==> src/rtl/pipeline_hazard_controller_pkg.sv <==
// Shared definitions for the pipeline hazard controller: next-PC source
// encodings, FSM state encoding and the per-cycle control bundle, including
// the all-zero bubble.
package pipeline_hazard_controller_pkg;

   // Next-PC source select
   localparam logic [1:0] PCSRC_SEQ = 2'b00;  // PC+4
   localparam logic [1:0] PCSRC_BR  = 2'b01;  // branch target
   localparam logic [1:0] PCSRC_J   = 2'b10;  // jump target
   localparam logic [1:0] PCSRC_JR  = 2'b11;  // JR register

   typedef enum logic [1:0] {
      ST_RUN      = 2'd0,
      ST_MEM_WAIT = 2'd1,
      ST_ERROR    = 2'd2
   } state_t;

   // One cycle's worth of pipeline controls
   typedef struct packed {
      logic       pc_write;
      logic       ifid_write;
      logic       ifid_flush;
      logic       idex_flush;
      logic       exmem_flush;
      logic       pipe_hold;
      logic [1:0] pc_src;
   } ctrl_t;

   // A flushed register loads this: every control bit low
   localparam ctrl_t CTRL_BUBBLE = '0;

   // Free-running pipeline: everything advances sequentially
   localparam ctrl_t CTRL_RUN = '{pc_write: 1'b1, ifid_write: 1'b1,
                                  ifid_flush: 1'b0, idex_flush: 1'b0,
                                  exmem_flush: 1'b0, pipe_hold: 1'b0,
                                  pc_src: PCSRC_SEQ};

   // Whole pipeline frozen behind the data memory
   localparam ctrl_t CTRL_HOLD = '{pc_write: 1'b0, ifid_write: 1'b0,
                                   ifid_flush: 1'b0, idex_flush: 1'b0,
                                   exmem_flush: 1'b0, pipe_hold: 1'b1,
                                   pc_src: PCSRC_SEQ};

   // Reset cycle: load bubbles everywhere, keep the PC
   localparam ctrl_t CTRL_RESET = '{pc_write: 1'b0, ifid_write: 1'b0,
                                    ifid_flush: 1'b1, idex_flush: 1'b1,
                                    exmem_flush: 1'b1, pipe_hold: 1'b0,
                                    pc_src: PCSRC_SEQ};

   // Redirect target priority: JR over Jump over branch
   function automatic logic [1:0] redirect_src(input logic jr, input logic jump);
      if (jr)
         return PCSRC_JR;
      else if (jump)
         return PCSRC_J;
      else
         return PCSRC_BR;
   endfunction

endpackage

==> src/rtl/pipeline_hazard_controller_sat.sv <==
// sat_counter: saturating up-counter used for pipeline statistics.
// Ports: clk, clear (synchronous, wins over inc), inc (count enable), count.
// Sticks at all-ones instead of wrapping.
module sat_counter #(
   parameter int CNT_W = 16
) (
   input  logic             clk,
   input  logic             clear,
   input  logic             inc,
   output logic [CNT_W-1:0] count
);

   always_ff @(posedge clk) begin
      if (clear)
         count <= '0;
      else if (inc && (count != {CNT_W{1'b1}}))
         count <= count + 1'b1;
   end

endmodule

==> src/rtl/pipeline_hazard_controller.sv <==
// Stall/flush/redirect controller for the 5-stage pipeline: decides per cycle
// whether PC, IF/ID, ID/EX and EX/MEM advance, hold or load a bubble, picks
// the next-PC source and stretches the pipe around a slow data memory.
// Ports: hazard/control-flow/memory inputs from the pipeline registers; PC and
// register write/flush/hold controls, PC_src, stall/flush statistics, mem_error.
module pipeline_hazard_controller
   import pipeline_hazard_controller_pkg::*;
#(
   parameter int CNT_W       = 16,
   parameter int MEM_TIMEOUT = 64
) (
   input  logic             clk,
   input  logic             reset,
   input  logic [4:0]       IFID_rs,
   input  logic [4:0]       IFID_rt,
   input  logic             IDEX_MemRead,
   input  logic [4:0]       IDEX_rt,
   input  logic             EXMEM_Jump,
   input  logic             EXMEM_JR,
   input  logic             EXMEM_BranchEQ,
   input  logic             EXMEM_BranchNE,
   input  logic             EXMEM_Zero,
   input  logic             EXMEM_MemRead,
   input  logic             EXMEM_MemWrite,
   input  logic             mem_ready,
   output logic             PC_write,
   output logic             IFID_write,
   output logic             IFID_flush,
   output logic             IDEX_flush,
   output logic             EXMEM_flush,
   output logic             pipe_hold,
   output logic [1:0]       PC_src,
   output logic [CNT_W-1:0] stall_count,
   output logic [CNT_W-1:0] flush_count,
   output logic             mem_error
);

   localparam int WAIT_W = $clog2(MEM_TIMEOUT + 1);
   localparam logic [WAIT_W-1:0] WAIT_LAST = WAIT_W'(MEM_TIMEOUT - 1);

   state_t            state;
   state_t            next_state;
   logic [WAIT_W-1:0] wait_cnt;
   logic              mem_error_q;

   logic  mem_busy;
   logic  taken;
   logic  load_use;
   ctrl_t run_ctl;
   logic  run_redirect;
   logic  run_load_use;
   ctrl_t ctl;
   logic  redirect_cyc;
   logic  load_use_cyc;

   assign mem_busy = (EXMEM_MemRead | EXMEM_MemWrite) & ~mem_ready;
   assign taken    = EXMEM_Jump | EXMEM_JR |
                     (EXMEM_BranchEQ & EXMEM_Zero) |
                     (EXMEM_BranchNE & ~EXMEM_Zero);
   assign load_use = IDEX_MemRead && (IDEX_rt != 5'd0) &&
                     ((IDEX_rt == IFID_rs) || (IDEX_rt == IFID_rt));

   // Free-running evaluation, shared by RUN and by the MEM_WAIT cycle in
   // which the memory finally answers (mem_busy is then necessarily low).
   always_comb begin
      run_ctl      = CTRL_RUN;
      run_redirect = 1'b0;
      run_load_use = 1'b0;
      if (mem_busy) begin
         run_ctl = CTRL_HOLD;
      end else if (taken) begin
         run_redirect        = 1'b1;
         run_ctl.ifid_flush  = 1'b1;
         run_ctl.idex_flush  = 1'b1;
         run_ctl.exmem_flush = 1'b1;
         run_ctl.pc_write    = 1'b1;
         run_ctl.pc_src      = redirect_src(EXMEM_JR, EXMEM_Jump);
      end else if (load_use) begin
         // Bubble into ID/EX clears IDEX_MemRead, so this lasts one cycle
         run_load_use       = 1'b1;
         run_ctl.pc_write   = 1'b0;
         run_ctl.ifid_write = 1'b0;
         run_ctl.idex_flush = 1'b1;
      end
   end

   always_comb begin
      ctl          = CTRL_RUN;
      next_state   = state;
      redirect_cyc = 1'b0;
      load_use_cyc = 1'b0;
      if (reset) begin
         ctl        = CTRL_RESET;
         next_state = ST_RUN;
      end else begin
         unique case (state)
            ST_RUN: begin
               ctl          = run_ctl;
               redirect_cyc = run_redirect;
               load_use_cyc = run_load_use;
               if (mem_busy)
                  next_state = ST_MEM_WAIT;
            end
            ST_MEM_WAIT: begin
               if (mem_ready) begin
                  ctl          = run_ctl;
                  redirect_cyc = run_redirect;
                  load_use_cyc = run_load_use;
                  next_state   = ST_RUN;
               end else begin
                  ctl = CTRL_HOLD;
                  if (wait_cnt == WAIT_LAST)
                     next_state = ST_ERROR;
               end
            end
            ST_ERROR: begin
               ctl = CTRL_HOLD;
            end
            default: begin
               ctl        = CTRL_HOLD;
               next_state = ST_ERROR;
            end
         endcase
      end
   end

   always_ff @(posedge clk) begin
      if (reset) begin
         state       <= ST_RUN;
         wait_cnt    <= '0;
         mem_error_q <= 1'b0;
      end else begin
         state <= next_state;
         if (state == ST_RUN && mem_busy)
            wait_cnt <= WAIT_W'(1);
         else if (state == ST_MEM_WAIT && !mem_ready)
            wait_cnt <= wait_cnt + 1'b1;
         else
            wait_cnt <= '0;
         if (next_state == ST_ERROR)
            mem_error_q <= 1'b1;
      end
   end

   sat_counter #(.CNT_W(CNT_W)) u_stall_cnt (
      .clk   (clk),
      .clear (reset),
      .inc   (ctl.pipe_hold | load_use_cyc),
      .count (stall_count)
   );

   sat_counter #(.CNT_W(CNT_W)) u_flush_cnt (
      .clk   (clk),
      .clear (reset),
      .inc   (redirect_cyc),
      .count (flush_count)
   );

   assign PC_write    = ctl.pc_write;
   assign IFID_write  = ctl.ifid_write;
   assign IFID_flush  = ctl.ifid_flush;
   assign IDEX_flush  = ctl.idex_flush;
   assign EXMEM_flush = ctl.exmem_flush;
   assign pipe_hold   = ctl.pipe_hold;
   assign PC_src      = ctl.pc_src;
   assign mem_error   = mem_error_q;

endmodule

==> config.mk <==
export PLATFORM = ihp-sg13g2
export DESIGN_NAME = pipeline_hazard_controller
export DESIGN_NICKNAME = d
export VERILOG_FILES = /design/src/rtl/pipeline_hazard_controller_pkg.sv /design/src/rtl/pipeline_hazard_controller_sat.sv /design/src/rtl/pipeline_hazard_controller.sv
export SDC_FILE = /design/constraint.sdc
export NUM_CORES = 1
export LEC_CHECK = 0
export ABC_AREA = 1
export BUFFER_PORTS_ARGS = -buffer_cell sg13g2_buf_2
export CAP_MARGIN = 0
export CORE_MARGIN = 22
export CORE_UTILIZATION = 45
export DETAILED_ROUTE_END_ITERATION = 10
export PLACE_DENSITY = 0.67
export SLEW_MARGIN = 20
export SYNTH_ARGS = -nofsm -noshare
export SYNTH_HDL_FRONTEND = slang
export SYNTH_SLANG_ARGS = --single-unit
==> constraint.sdc <==
create_clock -name clk -period 2.3 [get_ports clk]
set_clock_uncertainty 0.2 [all_clocks]
set_input_delay 0.23 -clock clk [delete_from_list [all_inputs] [get_ports clk]]
set_output_delay 0.23 -clock clk [all_outputs]
set_load 0.01 [all_outputs]
## Yosys cells after proc, flatten, opt, wreduce, memory -nomap -nowiden

Cells that the tools add are included.

- $add $sub $neg: 3
- Multiply operators: 0
- Div/mod/pow operators: 0
- Order comparisons: 0
- Eq/ne operators: 8
- Shift-type cells: 0
- Mux-type cells: 31
- Bitwise logic cells: 11
- Reduce and logical (&&, ||, !) cells: 11

Operator list:

| kind | count |
|---|---|
| $add A16 B1 Y16 const B | 2 |
| $ne A16 B16 Y1 const B | 2 |
| $mux W2 | 9 |
| $mux W8 | 2 |
| $pmux W8 S2 | 1 |
| $mux W1 | 15 |
| $eq A5 B5 Y1 | 2 |
| $add A7 B1 Y7 const B | 1 |
| $eq A7 B6 Y1 const B | 1 |
| $logic_and A1 B1 Y1 | 6 |
| $pmux W2 S3 | 1 |
| $mux W5 | 1 |
| $or A1 B1 Y1 | 5 |
| $reduce_bool A5 Y1 | 1 |
| $eq A2 B2 Y1 const B | 2 |
| $pmux W1 S2 | 2 |
| $and A1 B1 Y1 | 3 |
| $not A1 Y1 | 3 |
| $reduce_or A3 Y1 | 1 |
| $eq A2 B1 Y1 const B | 1 |
| $logic_not A2 Y1 | 1 |
| $logic_not A1 Y1 | 1 |
| $logic_or A1 B1 Y1 | 1 |

- Bits in registers: 42
- Latch bits: 0
- Memory bits (writable): 0
- ROM bits: 0
- Output and inout port bits: 41
- Memories kept: 0

## Logic depth before layout (Yosys ltp)

Gate-level depths: netlist (run 1).

- Word-level depth: 11
- Gate-level depth with buffers: 15
- Gate-level depth less buffers: 15

## By module

From an unflattened synthesis (run 1), not the netlist that was laid out.

- Cell total of the unflattened synthesis: 346
- Area, all modules: 4693.9 µm²

Modules (own cells, without submodules):

| module | times used | cells each | area an instance (µm²) |
|---|---|---|---|
| sat_counter | 2 | 116 | 1654.7 |
| pipeline_hazard_controller | 1 | 114 | 1384.4 |

## Least setup slack after synthesis (run 1)

Ideal clock, no wire load.

- Path kind: register -> register
- Start point: register u_flush_cnt.count[0]
- End point: register u_flush_cnt.count[11]
- Library setup time: 0.124 ns
- Arrival: 1.577 ns
- Data required time: 1.976 ns
- Slack: 0.398 ns
- Cell stages (with the launch flop): 13
- Path buffers: 2
- Period minus slack after synthesis: 1.902 ns
- Cell sequence: dfrbpq_1 > nand2_2 > nor3_2 > nand4_1 > nor3_2 > nand4_1 > nor3_2 > nand3_1 > buf_4 > nand2_2 > buf_8 > nand2_2 > a21oi_2

- Longest elaborated chain between the ends: 2
- Elaborated cells on any way between the ends: 3
- Classes of those cells: add/sub (1); eq/ne (1); reduce/logical (1)

RTL lines:

| what | RTL line | text |
|---|---|---|
| from (decl) | pipeline_hazard_controller_sat.sv:10 | `output logic [CNT_W-1:0] count` |
| from (signal assigned) | pipeline_hazard_controller_sat.sv:17 | `count <= count + 1'b1;` |
| branches (longest 2 deep; another with $add A16 B1 Y16) | - |  |

Parallel ways; which one is timed is not known.
A chain may end at the register's enable or synchronous reset.

## Final worst setup path (run 1)

- Start point: register u_stall_cnt.count[1]
- End point: register u_stall_cnt.count[7]

- Longest elaborated chain between the ends: 2
- Elaborated cells on any way between the ends: 3
- Classes of those cells: add/sub (1); eq/ne (1); reduce/logical (1)

RTL lines:

| what | RTL line |
|---|---|
| from (decl) | pipeline_hazard_controller_sat.sv:10 |
| from (signal assigned) | pipeline_hazard_controller_sat.sv:17 |
| branches (longest 2 deep; another with $add A16 B1 Y16) | - |

Parallel ways; which one is timed is not known.

==> results.sh, run 1 <==
export IMPL_report_power_total_mw=1.43
export IMPL_grt_pass1_vias=2221
export IMPL_clk_pin_slew_ns=0.05
export IMPL_r2r_start="u_stall_cnt.count[1]$_SDFFE_PP0P_"
export IMPL_reg2regPathDepth=11
export IMPL_vias=2225
export IMPL_reg2reg_to="u_stall_cnt.count[7]$_SDFFE_PP0P_"
export IMPL_avgRoutedWirePerCell_um=19.5
export IMPL_hpwl_um=7010
export IMPL_rsz0062_at_grt="false"
export IMPL_cpPeakStageDelay_ns=0.21
export IMPL_drc=0
export IMPL_overflow=0
export IMPL_cts_tree="built"
export IMPL_synth_cell_types=25
export IMPL_fin_nets=463
export IMPL_status="completed"
export IMPL_critPathCaptureType="register"
export IMPL_tapCellCount=0
export IMPL_fin_crit_ns=2.12
export IMPL_drv_slew=0
export IMPL_cp_slowest_cell="dfrbpq_1"
export IMPL_grt_antenna_before_repair=0
export IMPL_min_to="state[0]$_SDFF_PP0_"
export IMPL_cp_arrival_ns=2.02
export IMPL_clockBufferDepth=2
export IMPL_path_cells="nand2_1, nor3_2, nand4_1, nor3_1, nand4_1, nor3_1, nand3_1, buf_1, nand3_1, nand2_1, nor2b_1"
export IMPL_worst_slew_pin_slew_ns=0.432
export IMPL_vias_per_cell=5.05
export IMPL_grt_usage=0.0594
export IMPL_start_kind="register"
export IMPL_drt_initial_drc_count=81
export IMPL_total_leakage_power_nw=280
export IMPL_drtAntennaViolNets=0
export IMPL_maxSlewHeadroom=0.828
export IMPL_firstDrtPassIters=4
export IMPL_ios=67
export IMPL_diodes=0
export IMPL_wl_um=8590
export IMPL_path_class="register to register"
export IMPL_ir_drop_mv=1.93
export IMPL_io_buffers=66
export IMPL_ys_warn_count=1
export IMPL_post_route_period_util=0.921
export IMPL_htree_levels=3
export IMPL_cts_buffers=9
export IMPL_max_freq_ghz=0.472
export IMPL_hp_class="input pin to register"
export IMPL_drive_gt1_frac=0.195
export IMPL_critPathMaxFanout=8
export IMPL_place_gp_congestion=0.521
export IMPL_area_delta_synth_final_pct=24.4
export IMPL_hold_viol=0
export IMPL_start_util=0.454
export IMPL_dp_cells=424
export IMPL_cts_sinks=42
export IMPL_die_area_um2=20500
export IMPL_hold_depth=4
export IMPL_netlist_area_um2=4410
export IMPL_ys_ff_latch=42
export IMPL_syn_inst=313
export IMPL_maxCapViolCount=0
export IMPL_cts_root_buffer="buf_4"
export IMPL_p_per_area_nw_per_um2=261
export IMPL_r2r_slack_ns=0.18
export IMPL_fanout_violations=0
export IMPL_num_rows=26
export IMPL_hp_start="reset"
export IMPL_die_y_um=143
export IMPL_setup_viol=0
export IMPL_ys_seq_area_frac=0.466
export IMPL_cp_required_ns=2.20
export IMPL_core_area_um2=9720
export IMPL_grt_first_pass_wirelength_um=13500
export IMPL_insertion_delay_ns=0.22
export IMPL_setup_tns_ns=0
export IMPL_instances_no_fill=441
export IMPL_die_width_um=143
export IMPL_avgSynthCellArea_um2=14.1
export IMPL_final_core_util=0.565
export IMPL_grt_max_degree=9
## cells in the final DEF, fill, tap and decap left out
cell and n:
buf_2 67, nand2_1 61, inv_1 44, dfrbpq_1 42
tiehi 42, nand3_1 34, nor2_1 27, a21oi_1 18
buf_1 17, xnor2_1 15, nor3_1 13, o21ai_1 10
nand4_1 9, buf_4 9, xor2_1 8, nor2b_1 8
nor3_2 4, nand2b_1 3, nand2_2 3, inv_2 2
a21o_1 2, nor4_1 1, a21oi_2 1, or2_1 1
## metal layers
layer,up-vias,wire length (um),track usage
Metal4,0,113,0
Metal2,946,4980,0.162
Metal1,1250,-,-
Metal3,29,3500,0.0852
Metal5,-,0,0
## how the worst max path moves through the flow
| stage | from | to | slack, ns |
|---|---|---|---|
| detailed placement | u_stall_cnt.count[1]$_SDFFE_PP0P_ | u_stall_cnt.count[6]$_SDFFE_PP0P_ | 0.19 |
| finish | u_stall_cnt.count[1]$_SDFFE_PP0P_ | u_stall_cnt.count[7]$_SDFFE_PP0P_ | 0.18 |
| floorplan | u_flush_cnt.count[0]$_SDFFE_PP0P_ | u_flush_cnt.count[11]$_SDFFE_PP0P_ | 0.40 |
| CTS | u_stall_cnt.count[1]$_SDFFE_PP0P_ | u_stall_cnt.count[6]$_SDFFE_PP0P_ | 0.16 |
| global placement | u_stall_cnt.count[1]$_SDFFE_PP0P_ | u_stall_cnt.count[7]$_SDFFE_PP0P_ | 0.28 |
| global route | u_stall_cnt.count[1]$_SDFFE_PP0P_ | u_stall_cnt.count[5]$_SDFFE_PP0P_ | 0.01 |
## kinds of logic after synthesis
kind of cell	share of synthesized area
xor gates and xnor gates	0.0757
other	0.00165
buffers and inverters	0.0765
AOI/OAI and AO/OA	0.0666
DFF	0.466
and+or+nand+nor	0.313
## final cells by class
| type | instances | area [um^2] |
|---|---|---|
| multi-input combinational | 218 | 2010 |
| sequential | 42 | 2060 |
| clock inverter | 6 | 32.7 |
| clock buffer | 9 | 131 |
| inverter | 40 | 221 |
| tie | 42 | 305 |
| fill | 580 | 4230 |
| timing repair buffer | 84 | 731 |
## metrics by stage
step | area [um^2] | hold WS, ns | setup slack [ns]
detailed placement | 5310 | 0.0943 | 0.186
global placement | 5310 | 0.0892 | 0.285
global route | 5490 | 0.0987 | 0.0128
CTS | 5470 | 0.0901 | 0.159
floorplan | 4710 | 0.0715 | 0.398
finish | 5490 | 0.0910 | 0.181
## state kept, by name (all words and copies together) (netlist names)
signal,flops
u_stall_cnt.count,16
mem_error,1
state,2
wait_cnt,7
u_flush_cnt.count,16
## synthesized netlist by cell type
master | instances | area (um^2)
inv_2 | 2 | 14.5
a21oi_1 | 18 | 163
buf_1 | 7 | 50.8
a21o_1 | 2 | 25.4
nand3_1 | 34 | 308
dfrbpq_1 | 42 | 2060
nor3_2 | 4 | 65.3
xnor2_1 | 15 | 218
inv_1 | 38 | 207
nor2b_1 | 8 | 72.6
o21ai_1 | 10 | 90.7
buf_4 | 1 | 14.5
buf_2 | 3 | 27.2
nand2b_1 | 3 | 27.2
buf_8 | 1 | 23.6
nor4_1 | 1 | 10.9
tiehi | 1 | 7.26
xor2_1 | 8 | 116
a21oi_2 | 1 | 14.5
nand2_1 | 61 | 443
or2_1 | 1 | 9.07
nand4_1 | 9 | 98.0
nor3_1 | 13 | 118
nor2_1 | 27 | 196
nand2_2 | 3 | 32.7
## power by group
| part | switching (mW) | internal, mW |
|---|---|---|
| Clock | 0.171 | 0.152 |
| Sequential | 0.00570 | 0.997 |
| Combinational | 0.0645 | 0.0419 |
| Total | 0.241 | 1.19 |
## worst max-delay path, delay by kind of cell, from the launching register on
kind,cells,cell delay [ns]
buffers and inverters,1,0.18
DFF,1,0.21
and+or+nand+nor,10,1.40
## repair_timing
action | 4_1_cts | 5_1_grt
resized for setup | 0 | 0
setup buffers | 0 | 2
hold buffers | 0 | 0
hold endpoints to repair | 0 | 0
setup endpoints to repair | 0 | 12
No activity file was read; power rests on OpenSTA's default activity.
==> run 2: changes to the inputs <==
clock period = 2.4 ns   (was 2.3 ns; I/O delays follow)
==> run 2 against run 1 <==
First-iteration DRC count grew 20%; register-to-register slack better by 0.08 ns; critical path type unchanged; combinational power decreased by 4%.
==> results.sh, run 2 (synthesized netlist as in run 1, its figures left out) <==
export IMPL_total_leakage_power_nw=279
export IMPL_final_common_cell="buf_2"
export IMPL_fin_nets=462
export IMPL_cp_required_ns=2.30
export IMPL_die_width_um=143
export IMPL_hpwl_um=7250
export IMPL_holdBufCountCts=0
export IMPL_reg_top3="u_flush_cnt.count: 16 flops, u_stall_cnt.count: 16 flops, wait_cnt: 7 flops"
export IMPL_fanout_violations=0
export IMPL_dp_slack_ns=0.268
export IMPL_critPathCaptureType="register"
export IMPL_cts_tree="built"
export IMPL_cp_arrival_ns=2.03
export IMPL_vias=2218
export IMPL_grt_max_degree=9
export IMPL_setup_viol=0
export IMPL_die_area_um2=20500
export IMPL_num_rows=26
export IMPL_die_y_um=143
export IMPL_insertion_delay_ns=0.22
export IMPL_instances_no_fill=440
export IMPL_drt_initial_drc_count=97
export IMPL_area_delta_synth_final_pct=24.2
export IMPL_htree_levels=3
export IMPL_diodes=0
export IMPL_ir_drop_mv=4.34
export IMPL_overflow=0
export IMPL_path_class="register to register"
export IMPL_fin_crit_ns=2.14
export IMPL_grt_usage=0.0616
export IMPL_post_route_period_util=0.890
export IMPL_worst_slew_pin_slew_ns=0.435
export IMPL_grt_pass1_vias=2348
export IMPL_vias_per_cell=5.04
export IMPL_grt_antenna_before_repair=0
export IMPL_drc=0
export IMPL_setup_tns_ns=0
export IMPL_start_kind="register"
export IMPL_clockBufferDepth=2
export IMPL_wl_metal2_um=5230
export IMPL_status="completed"
export IMPL_maxCapViolCount=0
export IMPL_mostFrequentLayoutCells="buf_2, nand2_1, inv_1"
export IMPL_gr_usage_metal2=0.167
export IMPL_top_usage_layer="Metal2"
export IMPL_io_buffers=66
export IMPL_hold_viol=0
export IMPL_timing_hold_ws_ns=0.107
export IMPL_dp_cells=423
export IMPL_cts_sinks=42
export IMPL_maxSlewHeadroom=0.827
export IMPL_drv_slew=0
export IMPL_hp_class="register to register"
export IMPL_critPathMaxFanout=8
export IMPL_use_metal3=0.0896
export IMPL_drive_gt1_frac=0.195
export IMPL_wl_um=8860
export IMPL_max_freq_ghz=0.468
export IMPL_drtAntennaViolNets=0
export IMPL_ios=67
export IMPL_core_area_um2=9720
export IMPL_firstDrtPassIters=4
export IMPL_grt_first_pass_wirelength_um=14100
export IMPL_avgRoutedWirePerCell_um=20.1
export IMPL_place_gp_congestion=0.519
export IMPL_clk_pin_slew_ns=0.05
export IMPL_use_metal4=0
export IMPL_wl_metal4_um=92
export IMPL_rsz0062_at_grt="false"
export IMPL_cts_buffers=9
export IMPL_hold_depth=1
export IMPL_cts_root_buffer="buf_4"
export IMPL_p_per_area_nw_per_um2=250
export IMPL_tapCellCount=0
export IMPL_start_util=0.454
export IMPL_setup_slack_ns=0.265
export IMPL_route_metal3_wl_um=3530
export IMPL_reg2regPathDepth=11
## run 2: cell types whose count changed in the layout (fill, tap and decap cells not counted), sizes merged
| cell | delta |
|---|---|
| buf | -1 |
## run 2: power by group
part / total [mW] / internal (mW) / switching, mW
sequential: 0.961 / 0.956 / 0.00550
combinational: 0.102 / 0.0399 / 0.0619
clock: 0.308 / 0.145 / 0.162
## run 2: path summary, 6_finish.rpt
check | from | end | slack (ns)
worst max-delay path | u_flush_cnt.count[0]$_SDFFE_PP0P_ | u_flush_cnt.count[6]$_SDFFE_PP0P_ | 0.26
worst max register to register | u_flush_cnt.count[0]$_SDFFE_PP0P_ | u_flush_cnt.count[6]$_SDFFE_PP0P_ | 0.26
worst min-delay path | wait_cnt[0]$_SDFF_PP0_ | wait_cnt[0]$_SDFF_PP0_ | 0.11
worst min register to register | wait_cnt[0]$_SDFF_PP0_ | wait_cnt[0]$_SDFF_PP0_ | 0.11
## run 2: cell type report
type	instances	area, um^2
Fill cell	586	4240
Sequential cell	42	2060
Multi-Input combinational cell	218	2010
Timing Repair Buffer	83	724
Tie cell	42	305
Inverter	40	221
Clock buffer	9	131
Clock inverter	6	32.7
## run 2: worst max-delay path, cell delays in order (launching register included)
cell and delay [ns]:
dfrbpq_1 0.24, nand2_2 0.11, nor3_2 0.16, nand4_1 0.18
nor3_2 0.18, nand4_1 0.21, nor3_2 0.13, nand3_1 0.13
nand2_2 0.11, buf_1 0.19, nand3_1 0.11, nand2_1 0.05
## run 2: per-layer routing
metal,share of wire,vias up
Metal1,-,1248
Metal2,0.59,950
Metal3,0.40,20
Metal4,0.010,0
Metal5,0,-
## run 2: metrics by stage
stage          power [mW]  area [um^2]  utilization
6_report             1.37         5480        0.564
5_1_grt              1.42         5480        0.564
4_1_cts              1.38         5460        0.562
3_5_place_dp         1.08         5300        0.545
3_3_place_gp         1.07         5300        0.545
2_1_floorplan        1.03         4710            -
## run 2: what timing repair did
action | 4_1_cts | 5_1_grt
gates resized for setup | 0 | 0
hold endpoints to repair | 0 | 0
endpoints found under the setup margin | 0 | 2
setup buffers | 0 | 2
==> run 3: changes to the inputs <==
ABC_AREA = not set   (was 1)
==> run 3 against run 2 <==
Hold slack worse by 0.063 ns; cell area down 2.4%; via count down 6.4%; synthesized cell count down 16%; sequential cell count unchanged; count of clock-buffer cells in the layout unchanged; first-iteration DRC count down 16%; final cell count down 13%; register-to-register slack better by 0.33 ns; global-route usage down 0.058 points; die area down 1.6%; clock power down 1%.
==> results.sh, run 3 <==
export IMPL_tapCellCount=0
export IMPL_diodes=0
export IMPL_vias_per_cell=5.39
export IMPL_wl_metal4_um=219
export IMPL_place_gp_congestion=0.550
export IMPL_hp_start="mem_ready"
export IMPL_r2r_start="state[0]$_SDFF_PP0_"
export IMPL_post_route_period_util=0.753
export IMPL_synth_simple_gate_area_frac=0.279
export IMPL_hpwl_um=6990
export IMPL_cp_slowest_cell="o21ai_1"
export IMPL_vias=2076
export IMPL_synth_area_top_cells="dfrbpq_1, xor2_1, nor2_1"
export IMPL_rsz0062_at_grt="false"
export IMPL_die_y_um=142
export IMPL_die_width_um=142
export IMPL_critPathCaptureType="register"
export IMPL_hp_class="input pin to register"
export IMPL_report_power_total_mw=1.36
export IMPL_fin_crit_ns=1.81
export IMPL_grt_usage=0.0610
export IMPL_cp_arrival_ns=1.71
export IMPL_pwr_share_comb=0.072
export IMPL_clockBufferDepth=2
export IMPL_cpPeakStageDelay_ns=0.33
export IMPL_path_cells="nor3_2, o21ai_1, a221oi_1, nand3b_1, buf_1, or3_1, a21oi_1"
export IMPL_syn_inst=264
export IMPL_netlist_area_um2=4310
export IMPL_cts_root_buffer="buf_4"
export IMPL_cts_resized=0
export IMPL_final_core_util=0.581
export IMPL_final_common_cell="buf_2"
export IMPL_cpLargestDelayFamily="simple AND/OR/NAND/NOR gates"
export IMPL_total_leakage_power_nw=260
export IMPL_grt_max_degree=9
export IMPL_io_buffers=66
export IMPL_mostFrequentLayoutCells="buf_2, dfrbpq_1, tiehi"
export IMPL_fanout_violations=0
export IMPL_critPathBufInv=1
export IMPL_ios=67
export IMPL_die_area_um2=20100
export IMPL_drc=0
export IMPL_maxSlewHeadroom=0.790
export IMPL_htree_levels=3
export IMPL_start_kind="register"
export IMPL_synth_cell_types=32
export IMPL_insertion_delay_ns=0.23
export IMPL_placed_area_um2=5170
export IMPL_cts_sinks=42
export IMPL_post_synth_top_count_cell="dfrbpq_1"
export IMPL_wl_metal2_um=4550
export IMPL_seqPwrFrac=0.704
export IMPL_num_rows=25
export IMPL_p_int_mw=1.14
export IMPL_synth_compound_area_frac=0.0897
export IMPL_synthTopCellsByCount="dfrbpq_1, nor2_1, xor2_1, nand3_1, a21oi_1"
export IMPL_ys_flop_type="dfrbpq_1"
export IMPL_max_freq_ghz=0.553
export IMPL_drtAntennaViolNets=0
export IMPL_synth_area_mux_share=0.00842
export IMPL_core_area_um2=9210
export IMPL_avgSynthCellArea_um2=16.3
export IMPL_hold_viol=0
export IMPL_cp_required_ns=2.30
export IMPL_cts_buffers=9
export IMPL_overflow=0
export IMPL_start_util=0.468
export IMPL_drt_initial_drc_count=81
export IMPL_finalInstanceArea_um2=5350
export IMPL_drv_slew=0
export IMPL_cts_tree="built"
export IMPL_ys_seq_area_frac=0.477
export IMPL_fin_nets=407
export IMPL_firstDrtPassIters=4
export IMPL_critPathMaxFanout=8
export IMPL_p_per_area_nw_per_um2=255
export IMPL_maxCapViolCount=0
export IMPL_synth_top_area_cell="dfrbpq_1"
export IMPL_setup_tns_ns=0
export IMPL_worst_slew_pin_slew_ns=0.526
export IMPL_synth_comb_area_leader="simple AND/OR/NAND/NOR gates"
export IMPL_ys_warn_count=1
export IMPL_ys_ff_latch=42
export IMPL_status="completed"
export IMPL_grt_first_pass_wirelength_um=13500
export IMPL_grt_pass1_vias=2167
export IMPL_synthXorXnorAreaFrac=0.104
export IMPL_grt_antenna_before_repair=0
export IMPL_area_delta_synth_final_pct=24.1
export IMPL_swShare=0.163
export IMPL_yosys_area_top_type_share=0.477
export IMPL_reg_top3="u_flush_cnt.count: 16 flops, u_stall_cnt.count: 16 flops, wait_cnt: 7 flops"
export IMPL_switching_power_mw=0.223
export IMPL_wl_um=8640
export IMPL_avgRoutedWirePerCell_um=22.4
export IMPL_cp_startpoint="state[0]$_SDFF_PP0_"
export IMPL_setup_viol=0
export IMPL_clkPwrFrac=0.223
export IMPL_clk_pin_slew_ns=0.04
export IMPL_drive_gt1_frac=0.208
export IMPL_ir_drop_mv=2.03
export IMPL_path_class="register to register"
export IMPL_route_metal3_wl_um=3870
## run 3: timing repair
| item | CTS | global route |
|---|---|---|
| hold buffers | 1 | 0 |
| endpoints found under the hold margin | 1 | 0 |
| setup buffers | 0 | 0 |
## run 3: worst paths after layout
| check | endpoint | cells after the start | slack, ns |
|---|---|---|---|
| setup reg to reg | u_stall_cnt.count[7]$_SDFFE_PP0P_ | 7 | 0.59 |
| hold / removal | wait_cnt[0]$_SDFF_PP0_ | 3 | 0.04 |
| hold reg to reg | u_stall_cnt.count[13]$_SDFFE_PP0P_ | 2 | 0.10 |
| setup / recovery | u_stall_cnt.count[7]$_SDFFE_PP0P_ | 7 | 0.59 |
## run 3: metal layers
layer   up-vias  GRT usage  share of wire
Metal4        0          0          0.025
Metal1     1139          -              -
Metal5        -          0              0
Metal2      906      0.157           0.53
Metal3       31     0.0951           0.45
## run 3: power groups by stage
stage	clock network (mW)	logic (mW)	registers (mW)
6_report	0.304	0.0983	0.960
5_1_grt	0.342	0.109	0.959
4_1_cts	0.318	0.0980	0.959
3_5_place_dp	0	0.0963	0.972
3_3_place_gp	0	0.0951	0.972
2_1_floorplan	0	0.0557	0.972
## run 3: cell type report
type,instances,area [um^2]
Sequential cell,42,2060
Inverter,12,65.3
Multi-Input combinational cell,198,2080
Fill cell,526,3860
Tie cell,42,305
Clock inverter,6,32.7
Timing Repair Buffer,76,680
Clock buffer,9,131
## run 3: worst register-to-register path, stage delays in order (launching register included)
cell      delay, ns
dfrbpq_1       0.23
nor3_2         0.06
o21ai_1        0.33
a221oi_1       0.10
nand3b_1       0.32
buf_1          0.19
or3_1          0.16
a21oi_1        0.07
## run 3: logic make-up (layout without fill, tap and decap cells)
logic type / Yosys count / in the layout
compound gates: 39 / 39
xor+xnor: 31 / 31
buf+inv: 23 / 103
flops: 42 / 42
mux: 2 / 2
other cells: 1 / 42
simple gates: 126 / 126
## run 3: metrics by stage
step           cells  setup slack [ns]  hold WS (ns)
3_5_place_dp     369             0.534        0.0919
4_1_cts          385             0.574        0.0329
3_3_place_gp     369             0.570        0.0945
2_1_floorplan    305             0.959        0.0969
5_1_grt          385             0.469        0.0281
6_report         385             0.593        0.0446
